`src/rtl/if_stage.sv`:
```
// if_stage: instruction fetch from a fetch queue into a single output register, with redirect, bus-fault and illegal handling.
// Compressed (16-bit) parcels are supported only when IF_STAGE_RVC_EN is defined.
module if_stage #(
    parameter logic [31:0] RESET_PC = 32'h0000_0000
) (
    input  logic        clk,
    input  logic        rst,
    input  logic        jmp_req,
    input  logic [31:0] jmp_addr,
    input  logic [1:0]  vld_size,
    input  logic [31:0] data,
    input  logic        bus_err,
    output logic        pop,
    output logic [1:0]  pop_size,
    output logic        out_vld,
    input  logic        out_rdy,
    output logic [31:0] out_instr,
    output logic [31:0] out_pc,
    output logic        out_c,
    output logic        out_fault,
    output logic        out_ill
);
`ifdef IF_STAGE_RVC_EN
    localparam logic RVC = 1'b1;
`else
    localparam logic RVC = 1'b0;
`endif
    localparam logic [0:0] RUN  = 1'b0;
    localparam logic [0:0] HOLD = 1'b1;

    logic [31:0] pc_q, pc_d, out_instr_q, out_instr_d, out_pc_q, out_pc_d;
    logic [0:0]  state_q, state_d;
    logic        out_vld_q, out_vld_d, out_c_q, out_c_d;
    logic        out_fault_q, out_fault_d, out_ill_q, out_ill_d;
    logic        free, is32, avail, run_ok, misalign, issue;

    assign free     = !out_vld_q || out_rdy;
    assign is32     = data[1:0] == 2'b11;
    assign avail    = RVC ? (is32 ? vld_size[1] : |vld_size) : vld_size[1];
    assign run_ok   = free && state_q == RUN && !jmp_req;
    // Without RVC a pc with bit 1 set can never hold a legal instruction.
    assign misalign = !RVC && pc_q[1];
    assign issue    = run_ok && !bus_err && !misalign && avail;
    assign pop      = issue && !rst;
    assign pop_size = (RVC && !is32) ? 2'b01 : 2'b10;

    always_comb begin
        pc_d        = pc_q;
        state_d     = state_q;
        out_vld_d   = out_vld_q;
        out_instr_d = out_instr_q;
        out_pc_d    = out_pc_q;
        out_c_d     = out_c_q;
        out_fault_d = out_fault_q;
        out_ill_d   = out_ill_q;
        if (jmp_req) begin
            out_vld_d = 1'b0;
            pc_d      = {jmp_addr[31:1], 1'b0};
            state_d   = RUN;
        end else if (issue) begin
            out_vld_d   = 1'b1;
            out_pc_d    = pc_q;
            out_instr_d = (RVC && !is32) ? {16'h0000, data[15:0]} : data;
            out_c_d     = RVC && !is32;
            out_fault_d = 1'b0;
            out_ill_d   = !RVC && !is32;
            pc_d        = pc_q + ((RVC && !is32) ? 32'd2 : 32'd4);
        end else if (run_ok && (misalign || bus_err)) begin
            out_vld_d   = 1'b1;
            out_pc_d    = pc_q;
            out_instr_d = 32'h0;
            out_c_d     = 1'b0;
            out_fault_d = !misalign;
            out_ill_d   = misalign;
            state_d     = HOLD;
        end else if (out_vld_q && out_rdy) begin
            out_vld_d = 1'b0;
        end
    end

    always_ff @(posedge clk or posedge rst) begin
        if (rst) begin
            pc_q        <= RESET_PC;
            state_q     <= RUN;
            out_vld_q   <= 1'b0;
            out_instr_q <= 32'h0;
            out_pc_q    <= 32'h0;
            out_c_q     <= 1'b0;
            out_fault_q <= 1'b0;
            out_ill_q   <= 1'b0;
        end else begin
            pc_q        <= pc_d;
            state_q     <= state_d;
            out_vld_q   <= out_vld_d;
            out_instr_q <= out_instr_d;
            out_pc_q    <= out_pc_d;
            out_c_q     <= out_c_d;
            out_fault_q <= out_fault_d;
            out_ill_q   <= out_ill_d;
        end
    end

    assign out_vld   = out_vld_q;
    assign out_instr = out_instr_q;
    assign out_pc    = out_pc_q;
    assign out_c     = out_c_q;
    assign out_fault = out_fault_q;
    assign out_ill   = out_ill_q;
endmodule
```
`config.mk`:
```
export PLATFORM = asap7
export DESIGN_NAME = if_stage
export DESIGN_NICKNAME = d
export VERILOG_FILES = /design/src/rtl/if_stage.sv
export SDC_FILE = /design/constraint.sdc
export NUM_CORES = 1
export LEC_CHECK = 0
export ABC_AREA = 1
export BUFFER_PORTS_ARGS = -buffer_cell BUFx2_ASAP7_75t_R
export CORE_MARGIN = 1
export CORE_UTILIZATION = 57
export CORNER = WC
export CTS_BUF_LIST = BUFx8_ASAP7_75t_R
export CTS_CLUSTER_SIZE = 14
export DETAILED_ROUTE_END_ITERATION = 10
export GPL_ROUTABILITY_DRIVEN = 0
export PLACE_DENSITY = 0.9
export SKIP_CTS_REPAIR_TIMING = 1
export SLEW_MARGIN = 20
export SYNTH_ARGS = -nofsm -noshare
export SYNTH_HDL_FRONTEND = slang
export SYNTH_SLANG_ARGS = --single-unit
```
`constraint.sdc`:
```
# times in ps, capacitances in fF
create_clock -name clk -period 600 [get_ports clk]
set_clock_uncertainty 10 [all_clocks]
set_input_delay 60 -clock clk [delete_from_list [all_inputs] [get_ports clk]]
set_output_delay 60 -clock clk [all_outputs]
set_load 5 [all_outputs]
```
==> qor.yml, run 1 <==
outcome: "finished clean"
drtAntennaViolNets: 0
reg2reg_depth: 7
first_pass_iters: 3
synth_largest_area_cell: "DFFASRHQNx1_ASAP7_75t_R"
start_kind: "flip-flop"
final.setup.tns_ps: 0
worst_setup_path_end_kind: "output port"
static-leakage-power_nw: 935
row_count: 43
number_of_nets_at_the_end_of_the_flow: 911
layout-drive-gt1-share_pct: 34.2
vias_in_the_first_global_route: 5498
gr-usage-all-layers_pct: 10.0
avgViaCountPerCell: 6.24
netlist_area_before_placement_um2: 80.8
final-max-slew-violation-count: 0
timing.critical_path.from: "state_q$_DFFE_PP0P_"
crit_path_max_fanout: 9
tritoncts: "built"
tritoncts_sinks: 98
die_width_um: 13.9
route.detailed.drc: 0
post-place-ws_ps: 132
fmax_ghz: 2.03
start_util_pct: 58.6
irDropWorstVdd_uv: 2460
timing.slew.headroom_pct: 31.3
cts_max_path_buffers: 2
synth.most_common_cell: "INVx1_ASAP7_75t_R"
total_power_mw: 0.439
detailed_place_hpwl_mm: 1.18
synthArstFlopShare_pct: 100
chipHeight_um: 13.9
timing.setup.critical_path_class: "flip-flop to output port"
final-instance-count-excl-fill: 930
yosysWarnings: 1
post-place-cells: 876
syn_inst: 577
num_io_pins: 142
buffer_ports.inserted: 135
reg2reg_slack_ps: 127
routed_wire_length_per_instance_um: 1.73
worst_r2r_startpoint: "state_q$_DFFE_PP0P_"
rsz0062_at_grt: "no"
holdWs_ps: 3.31
area_growth_syn_to_layout_pct: 24.2
antennaDiodeCount: 0
synth_top_cells_by_area: "DFFASRHQNx1_ASAP7_75t_R, NOR2x1_ASAP7_75t_R, AO22x2_ASAP7_75t_R, INVx1_ASAP7_75t_R, OAI21x1_ASAP7_75t_R"
yosys.cell_types.count: 28
cap_viol_max_count: 0
grt_pass1_wl_mm: 2.53
ys_top_cells_by_count: "INVx1_ASAP7_75t_R, DFFASRHQNx1_ASAP7_75t_R, NOR2x1_ASAP7_75t_R"
final_period_minus_worst_setup_slack_ps: 493
postSynthRegisterBits: 98
worst_setup_path_endpoint: "pop"
wirelength_mm: 1.61
grt-ovfl-total: 0
fp.coreArea_um2: 138
worst_skew_late_latency_ps: 78
cp_data_required_time_ps: 530
hold_viol_final: 0
reg2reg_to: "out_instr[31]$_DFFE_PP0P_"
pwr_density_cell_nw_per_um2: 4380
synth_top_cell_area_share_pct: 46.0
cts_buffers: 9
setup_slack_ps: 107
pin_count_of_the_biggest_net_entering_global_routing: 68
syn_avg_cell_area_um2: 0.140
portion_of_the_post_synthesis_area_used_by_sequential_elements_pct: 46.0
hold_path.startpoint: "jmp_addr[5]"
ys_dominant_reg_cell: "DFFASRHQNx1_ASAP7_75t_R"
via_count: 5802
dr.first_iter.drc_count: 127
die-area_um2: 193
clock-root-buffer: "BUFx8_ASAP7_75t_R"
register_clock_pin_slew_on_the_reported_worst_setup_and_hold_paths_ps: 25
setup_viol: 0
worst_pin_slew_ps: 220
h-tree-depth: 3
hold_class: "primary input to flip-flop"
final.period_utilization_pct: 82.2
data_arrival_time_of_the_critical_path_ps: 423
==> worst max-delay path, stage by stage (launching register included) <==
cell and delay [ps]:
DFFASRHQNx1_ASAP7_75t_R 107, INVx1_ASAP7_75t_R 26, NOR2x1_ASAP7_75t_R 25, NAND2x2_ASAP7_75t_R 31, NOR2x2_ASAP7_75t_R 26, NAND2x2_ASAP7_75t_R 52
NOR2x1_ASAP7_75t_R 29, BUFx2_ASAP7_75t_R 47
==> layer usage <==
metal / up-vias / global-route usage (%) / wire (um) / part of all wire (%)
M1: 2207 / - / - / -
M4: 71 / 3.12 / 182 / 11
M7: - / 0 / 0 / 0
M3: 404 / 20.5 / 796 / 49
M5: 0 / 3.60 / 65 / 4.0
M6: 0 / 0 / 0 / 0
M2: 3120 / 22.0 / 567 / 35
==> cells by family after synthesis <==
kind of cell | after synthesis | share of synthesized area, %
xor+xnor | 10 | 1.98
buf+inv | 136 | 9.81
simple gates | 184 | 21.1
compound gates | 147 | 21.1
flops | 98 | 46.0
other cells | 2 | 0.108
==> per-stage QoR <==
step,cell area [um^2],utilization (%)
after detailed placement,95.0,68.9
after floorplan,85.2,-
after global placement,95.0,68.9
after global routing,100,72.8
final,100,72.8
after CTS,97.0,70.4
==> flip-flops by register name, indices dropped and copies added (netlist names) <==
name	count
pc_q	31
out_ill	1
out_pc	31
out_instr	32
state_q	1
out_fault	1
out_vld	1
==> layout make-up <==
cell class                      instances  area (um^2)
Sequential cell                        98         37.1
Tie cell                              102         4.46
Inverter                              107         4.75
Tap cell                               86         2.51
Multi-Input combinational cell        341         35.7
Timing Repair Buffer                  181         13.8
Fill cell                             668         37.5
Clock inverter                          6        0.437
Clock buffer                            9         1.57
==> layout by cell type, fill, tap and decap left out, types with 3 or more instances in the layout <==
cell and n:
NAND2x1_ASAP7_75t_R 45, TIEHIx1_ASAP7_75t_R 99, NAND2x2_ASAP7_75t_R 6, XOR2x2_ASAP7_75t_R 10
TIELOx1_ASAP7_75t_R 3, AOI21x1_ASAP7_75t_R 26, AO22x2_ASAP7_75t_R 32, DFFASRHQNx1_ASAP7_75t_R 98
BUFx8_ASAP7_75t_R 9, NOR2x2_ASAP7_75t_R 6, OAI21x1_ASAP7_75t_R 39, AO21x1_ASAP7_75t_R 42
NOR2x1_ASAP7_75t_R 88, AND2x2_ASAP7_75t_R 32, INVx4_ASAP7_75t_R 3, INVx1_ASAP7_75t_R 107
BUFx2_ASAP7_75t_R 176
==> worst min-delay path by stage <==
stage / cells past startpoint / endpoint / slack, ps
floorplan: 2 / pc_q[8]$_DFFE_PP0P_ / 53
global placement: 1 / out_fault$_DFFE_PP0P_ / 73
detailed placement: 1 / out_fault$_DFFE_PP0P_ / 75
CTS: 2 / out_instr[29]$_DFFE_PP0P_ / -4
global route: 3 / pc_q[5]$_DFFE_PP0P_ / 0.7
finish: 3 / pc_q[5]$_DFFE_PP0P_ / 3
==> power by group <==
part	switching, mW	total (mW)	internal (mW)
Clock	0.0501	0.0933	0.0431
Sequential	0.0177	0.175	0.157
Combinational	0.106	0.172	0.0647
(Power assumes the default switching activity.)
==> run 2, diff against run 1 <==
--- a/config.mk
+++ b/config.mk
@@ -5,10 +5,10 @@
 export SDC_FILE = /design/constraint.sdc
 export NUM_CORES = 1
 export LEC_CHECK = 0
-export ABC_AREA = 1
+export ABC_AREA = 0
 export BUFFER_PORTS_ARGS = -buffer_cell BUFx2_ASAP7_75t_R
 export CORE_MARGIN = 1
-export CORE_UTILIZATION = 57
+export CORE_UTILIZATION = 56
 export CORNER = WC
 export CTS_BUF_LIST = BUFx8_ASAP7_75t_R
 export CTS_CLUSTER_SIZE = 14
==> constraint.sdc (replaced) <==
# times in ps, capacitances in fF
create_clock -name clk -period 470 [get_ports clk]
set_clock_uncertainty 10 [all_clocks]
set_input_delay 47 -clock clk [delete_from_list [all_inputs] [get_ports clk]]
set_output_delay 47 -clock clk [all_outputs]
set_load 5 [all_outputs]
==> run 2 against run 1 <==
Net effect: global-route usage rose by 0.93 points; combinational power rose by 28%; largest power group unchanged; synthesized cell count fell by 9.4%; utilization rose by 0.15 points.
==> qor.yml, run 2 <==
cts_max_path_buffers: 2
tritoncts_sinks: 98
routed_wire_length_per_instance_um: 1.92
final_design_area_no_fill_um2: 94.2
area_growth_syn_to_layout_pct: 28.0
route.detailed.drc: 0
gr-usage-all-layers_pct: 10.9
postSynthRegisterBits: 98
die_width_um: 13.5
reg2reg_to: "pc_q[20]$_DFFE_PP0P_"
hold_class: "primary input to flip-flop"
highest_metal_layer_with_signal_wires: "M5"
final-instance-count-excl-fill: 871
setup_viol: 0
antennaDiodeCount: 0
routedLengthm2_um: 475
vias_in_the_first_global_route: 5461
register_clock_pin_slew_on_the_reported_worst_setup_and_hold_paths_ps: 25
grt-ovfl-total: 0
largest_register_ff_count: 32
start_util_pct: 57.0
buffer_ports.inserted: 135
mostFrequentLayoutCell: "BUFx2_ASAP7_75t_R"
worst_r2r_startpoint: "pc_q[2]$_DFFE_PP0P_"
worst_setup_path_endpoint: "pc_q[20]$_DFFE_PP0P_"
reg2reg_slack_ps: 1
chipHeight_um: 13.5
yosysWarnings: 1
die-area_um2: 181
cts_buffers: 9
first_pass_iters: 4
cap_viol_max_count: 0
timing.critical_path.from: "pc_q[2]$_DFFE_PP0P_"
wirelength_mm: 1.67
tritoncts: "built"
yosys.cell_types.count: 31
final_period_minus_worst_setup_slack_ps: 469
syn_avg_cell_area_um2: 0.141
irDropWorstVdd_uv: 2510
reg2reg_depth: 6
fmax_ghz: 2.13
number_of_nets_at_the_end_of_the_flow: 854
syn_inst: 523
cp_data_required_time_ps: 530
netlist_area_before_placement_um2: 73.6
start_kind: "flip-flop"
synth_top_cells_by_area: "DFFASRHQNx1_ASAP7_75t_R, BUFx2_ASAP7_75t_R, AO32x1_ASAP7_75t_R, INVx1_ASAP7_75t_R, OA21x2_ASAP7_75t_R"
crit_path_max_fanout: 5
static-leakage-power_nw: 849
ys_dominant_reg_cell: "DFFASRHQNx1_ASAP7_75t_R"
final-max-slew-violation-count: 0
setup_slack_ps: 1.36
via_count: 5878
grt_pass1_wl_mm: 2.54
timing.slew.headroom_pct: 38.2
synth_largest_area_cell: "DFFASRHQNx1_ASAP7_75t_R"
fp.coreArea_um2: 129
dr_wl_m3_um: 832
pwr_density_cell_nw_per_um2: 6200
hold_viol_final: 0
outcome: "finished clean"
synth.most_common_cell: "DFFASRHQNx1_ASAP7_75t_R"
timing.setup.critical_path_class: "flip-flop to flip-flop"
ys_top_cells_by_count: "DFFASRHQNx1_ASAP7_75t_R, INVx1_ASAP7_75t_R, BUFx2_ASAP7_75t_R"
most-common-layout-cells: "BUFx2_ASAP7_75t_R, TIEHIx1_ASAP7_75t_R, DFFASRHQNx1_ASAP7_75t_R, INVx1_ASAP7_75t_R, AO32x1_ASAP7_75t_R"
post-place-ws_ps: -0.196
row_count: 42
worst_pin_slew_ps: 198
post-place-cells: 811
detailed_place_hpwl_mm: 1.19
data_arrival_time_of_the_critical_path_ps: 529
synthArstFlopShare_pct: 100
layout-drive-gt1-share_pct: 37.5
total_power_mw: 0.584
num_io_pins: 142
dr.first_iter.drc_count: 166
avgViaCountPerCell: 6.75
rsz0062_at_grt: "yes"
pin_count_of_the_biggest_net_entering_global_routing: 67
final.period_utilization_pct: 99.7
dpl_cell_area_um2: 88.4
m4RoutedLength_um: 293
portion_of_the_post_synthesis_area_used_by_sequential_elements_pct: 50.5
worst_skew_late_latency_ps: 79
h-tree-depth: 3
synth_top_cell_area_share_pct: 50.5
worst_setup_path_end_kind: "flip-flop"
drtAntennaViolNets: 0
clock-root-buffer: "BUFx8_ASAP7_75t_R"
==> run 2: cell count changes in the layout (fill, tap and decap cells not counted), sizes merged, moves of 18 or more <==
cell,before,now
OAI21,39,8
NOR2,94,15
BUF,190,234
AOI21,26,1
OA21,2,33
AO32,0,39
AND2,32,8
AO21,43,22
OR3,2,20
AO22,32,10
==> run 2: worst max-delay path, stage by stage, from the launching register on <==
cell and delay [ps]:
DFFASRHQNx1_ASAP7_75t_R 94, OR5x1_ASAP7_75t_R 88, OR4x1_ASAP7_75t_R 91, BUFx3_ASAP7_75t_R 44, OR4x1_ASAP7_75t_R 57, AO21x1_ASAP7_75t_R 32, AO221x1_ASAP7_75t_R 44
==> run 2: where the power goes <==
part / leakage (nW) / total [mW] / switching, mW / internal, mW
logic: 576 / 0.220 / 0.134 / 0.0859
clock network: 47.3 / 0.141 / 0.0618 / 0.0794
registers: 226 / 0.222 / 0.0155 / 0.206
==> run 2: layer usage <==
layer  vias to the layer above  track usage [%]
M7                           -                0
M6                           0                0
M5                           0             3.62
M4                          97             5.96
M3                         581             22.1
M2                        3037             22.3
M1                        2163                -
==> run 2: cell type report <==
cell class | count | area [um^2]
Tie cell | 102 | 4.46
Tap cell | 84 | 2.45
Clock buffer | 14 | 2.45
Inverter | 97 | 4.29
Timing Repair Buffer | 220 | 16.4
Sequential cell | 98 | 37.1
Multi-Input combinational cell | 255 | 27.0
Clock inverter | 1 | 0.0729
Fill cell | 595 | 35.0
==> run 2: how the worst min path moves through the flow <==
stage,start,end,slack (ps),cells past startpoint
2_1_floorplan,jmp_addr[21],pc_q[21]$_DFFE_PP0P_,57,1
3_3_place_gp,rst,out_instr[0]$_DFFE_PP0P_,73,2
3_5_place_dp,rst,out_instr[0]$_DFFE_PP0P_,74,2
4_1_cts,rst,out_instr[0]$_DFFE_PP0P_,-17,2
5_1_grt,out_rdy,out_vld$_DFFE_PP0P_,1,3
6_report,out_rdy,out_vld$_DFFE_PP0P_,3,3
==> run 2: stage by stage <==
stage | setup TNS, ps | hold slack, ps | utilization, %
after floorplan | -15.3 | 57.0 | -
after global placement | 0 | 73.2 | 68.2
after detailed placement | -0.196 | 73.7 | 68.4
after CTS | -26.5 | -16.6 | 70.3
after global routing | -20.2 | 1.05 | 72.9
final | 0 | 2.77 | 72.9
==> run 2: cells by family (layout without fill, tap and decap cells) <==
logic type	after synthesis	in the layout	share of synthesized area [%]
and+or+nand+nor	114	114	14.2
buffers and inverters	168	332	13.0
xor gates and xnor gates	5	5	1.11
AOI/OAI and AO/OA	136	136	21.1
DFF	98	98	50.5
other	2	102	0.119
==> run 3, diff against run 2 <==
--- a/config.mk
+++ b/config.mk
@@ -5,10 +5,10 @@
 export SDC_FILE = /design/constraint.sdc
 export NUM_CORES = 1
 export LEC_CHECK = 0
-export ABC_AREA = 0
+export ABC_AREA = 1
 export BUFFER_PORTS_ARGS = -buffer_cell BUFx2_ASAP7_75t_R
 export CORE_MARGIN = 1
-export CORE_UTILIZATION = 56
+export CORE_UTILIZATION = 57
 export CORNER = WC
 export CTS_BUF_LIST = BUFx8_ASAP7_75t_R
 export CTS_CLUSTER_SIZE = 14
==> run 3 against run 2 <==
Net effect: combinational power is essentially flat; sequential cell count unchanged; setup slack improved by 6.5 ps; die area grew 6.7%; clock power down 13%; register-to-register slack gained 26 ps; largest cell class unchanged; largest power group unchanged.
==> qor.yml, run 3 (synthesis results as in run 1) <==
outcome: "finished clean"
internal_power_mw: 0.340
dr_wl_m3_um: 852
layout-drive-gt1-share_pct: 36.0
highest_metal_layer_with_signal_wires: "M5"
cap_viol_max_count: 0
most-common-layout-cells: "BUFx2_ASAP7_75t_R, INVx1_ASAP7_75t_R, TIEHIx1_ASAP7_75t_R, DFFASRHQNx1_ASAP7_75t_R, NOR2x1_ASAP7_75t_R"
timing.slew.headroom_pct: 35.0
power_frac_seq_pct: 39.2
gr-usage-all-layers_pct: 10.2
largest_register_ff_count: 32
cts_buffers: 9
setup_viol: 0
buffer_ports.inserted: 135
wirelength_mm: 1.66
start_util_pct: 58.6
first_pass_iters: 4
tritoncts: "built"
antennaDiodeCount: 0
register_clock_pin_slew_on_the_reported_worst_setup_and_hold_paths_ps: 27
drtAntennaViolNets: 0
via_count: 5862
timing.setup.critical_path_class: "flip-flop to output port"
fp.coreArea_um2: 138
area_growth_syn_to_layout_pct: 26.3
fmax_ghz: 2.16
pwr_density_cell_nw_per_um2: 5560
worst_skew_late_latency_ps: 78
mostFrequentLayoutCell: "BUFx2_ASAP7_75t_R"
final.period_utilization_pct: 98.3
routed_wire_length_per_instance_um: 1.75
detailed_place_hpwl_mm: 1.23
h-tree-depth: 3
final_period_minus_worst_setup_slack_ps: 462
cp_data_required_time_ps: 413
hold_class: "primary input to async pin"
switching_power_mw: 0.226
worst_setup_path_end_kind: "output port"
static-leakage-power_nw: 973
cts_max_path_buffers: 2
tritoncts_sinks: 98
clock_power_share_pct: 21.5
worst_pin_slew_ps: 208
final.setup.tns_ps: 0
holdWs_ps: 5.50
power.share.switching_pct: 39.9
grt-ovfl-total: 0
power.combinational.fraction_pct: 39.3
grt_pass1_wl_mm: 2.56
final-max-slew-violation-count: 0
number_of_nets_at_the_end_of_the_flow: 929
row_count: 43
hold_viol_final: 0
irDropWorstVdd_uv: 2970
m4RoutedLength_um: 203
rsz0062_at_grt: "yes"
crit_path_max_fanout: 5
pin_count_of_the_biggest_net_entering_global_routing: 58
routedLengthm2_um: 531
clock-root-buffer: "BUFx8_ASAP7_75t_R"
die-area_um2: 193
route.detailed.drc: 0
die_width_um: 13.9
avgViaCountPerCell: 6.18
chipHeight_um: 13.9
dr.first_iter.drc_count: 169
vias_in_the_first_global_route: 5485
start_kind: "flip-flop"
data_arrival_time_of_the_critical_path_ps: 405
num_io_pins: 142
-- run 3: cell types whose count changed in the layout (fill, tap and decap cells not counted), moves of 18 or more --
cell and delta:
NOR2x1_ASAP7_75t_R +74, AO32x1_ASAP7_75t_R -39, AO22x2_ASAP7_75t_R +32, OA21x2_ASAP7_75t_R -31
OAI21x1_ASAP7_75t_R +31, AOI21x1_ASAP7_75t_R +25, AND2x2_ASAP7_75t_R +24, BUFx2_ASAP7_75t_R -23
AO21x1_ASAP7_75t_R +20, OR3x1_ASAP7_75t_R -18
-- run 3: critical path, stage by stage (launching register included) --
cell,delay [ps]
DFFASRHQNx1_ASAP7_75t_R,107
INVx1_ASAP7_75t_R,25
NOR2x1_ASAP7_75t_R,27
NAND2x2_ASAP7_75t_R,29
NOR2x2_ASAP7_75t_R,23
NAND2x2_ASAP7_75t_R,32
BUFx12f_ASAP7_75t_R,34
NOR2x2_ASAP7_75t_R,14
BUFx6f_ASAP7_75t_R,31
-- run 3: path summary, 6_finish.rpt --
| check | cells after the start | startpoint | slack, ps | endpoint |
|---|---|---|---|---|
| worst max-delay path | 8 | state_q$_DFFE_PP0P_ | 8 | pop |
| worst min-delay path | 2 | rst | 6 | out_pc[13]$_DFFE_PP0P_ |
| worst min register to register | 1 | out_fault$_DFFE_PP0P_ | 76 | out_fault$_DFFE_PP0P_ |
| worst max register to register | 7 | state_q$_DFFE_PP0P_ | 28 | out_instr[14]$_DFFE_PP0P_ |
| max in group asynchronous | 3 | rst | 282 | pc_q[10]$_DFFE_PP0P_ |
| min in group clk | 3 | bus_err | 6 | state_q$_DFFE_PP0P_ |
-- run 3: per-layer routing --
| metal | global-route usage (%) | vias up |
|---|---|---|
| M6 | 0 | 0 |
| M4 | 2.71 | 77 |
| M2 | 22.1 | 3107 |
| M7 | 0 | - |
| M5 | 3.83 | 0 |
| M1 | - | 2244 |
| M3 | 21.2 | 434 |
-- run 3: through the flow --
stage | power, mW | setup slack, ps | util (%) | cell area, um^2 | instances
after floorplan | 0.391 | 75.5 | - | 85.2 | 677
after global placement | 0.437 | 62.2 | 69.3 | 95.6 | 880
after detailed placement | 0.441 | 53.3 | 69.3 | 95.6 | 880
after CTS | 0.561 | -31.6 | 71.0 | 97.9 | 896
after global routing | 0.587 | -8.46 | 74.0 | 102 | 949
final | 0.567 | 7.85 | 74.0 | 102 | 949
-- run 3: power by group through the flow --
stage | Clock, mW | Sequential, mW | Combinational (mW)
final | 0.122 | 0.223 | 0.223
after global routing | 0.129 | 0.224 | 0.233
after CTS | 0.123 | 0.223 | 0.216
after detailed placement | 0 | 0.226 | 0.215
after global placement | 0 | 0.225 | 0.212
after floorplan | 0 | 0.223 | 0.168
-- run 3: cell type report --
type,count,area (um^2)
fillers,634,35.9
tie cells,102,4.46
clock inverters,7,0.729
well taps,86,2.51
flip-flops and latches,98,37.1
clock buffers,9,1.57
multi-input cells,341,35.7
inverters,107,4.75
repair buffers,199,15.2
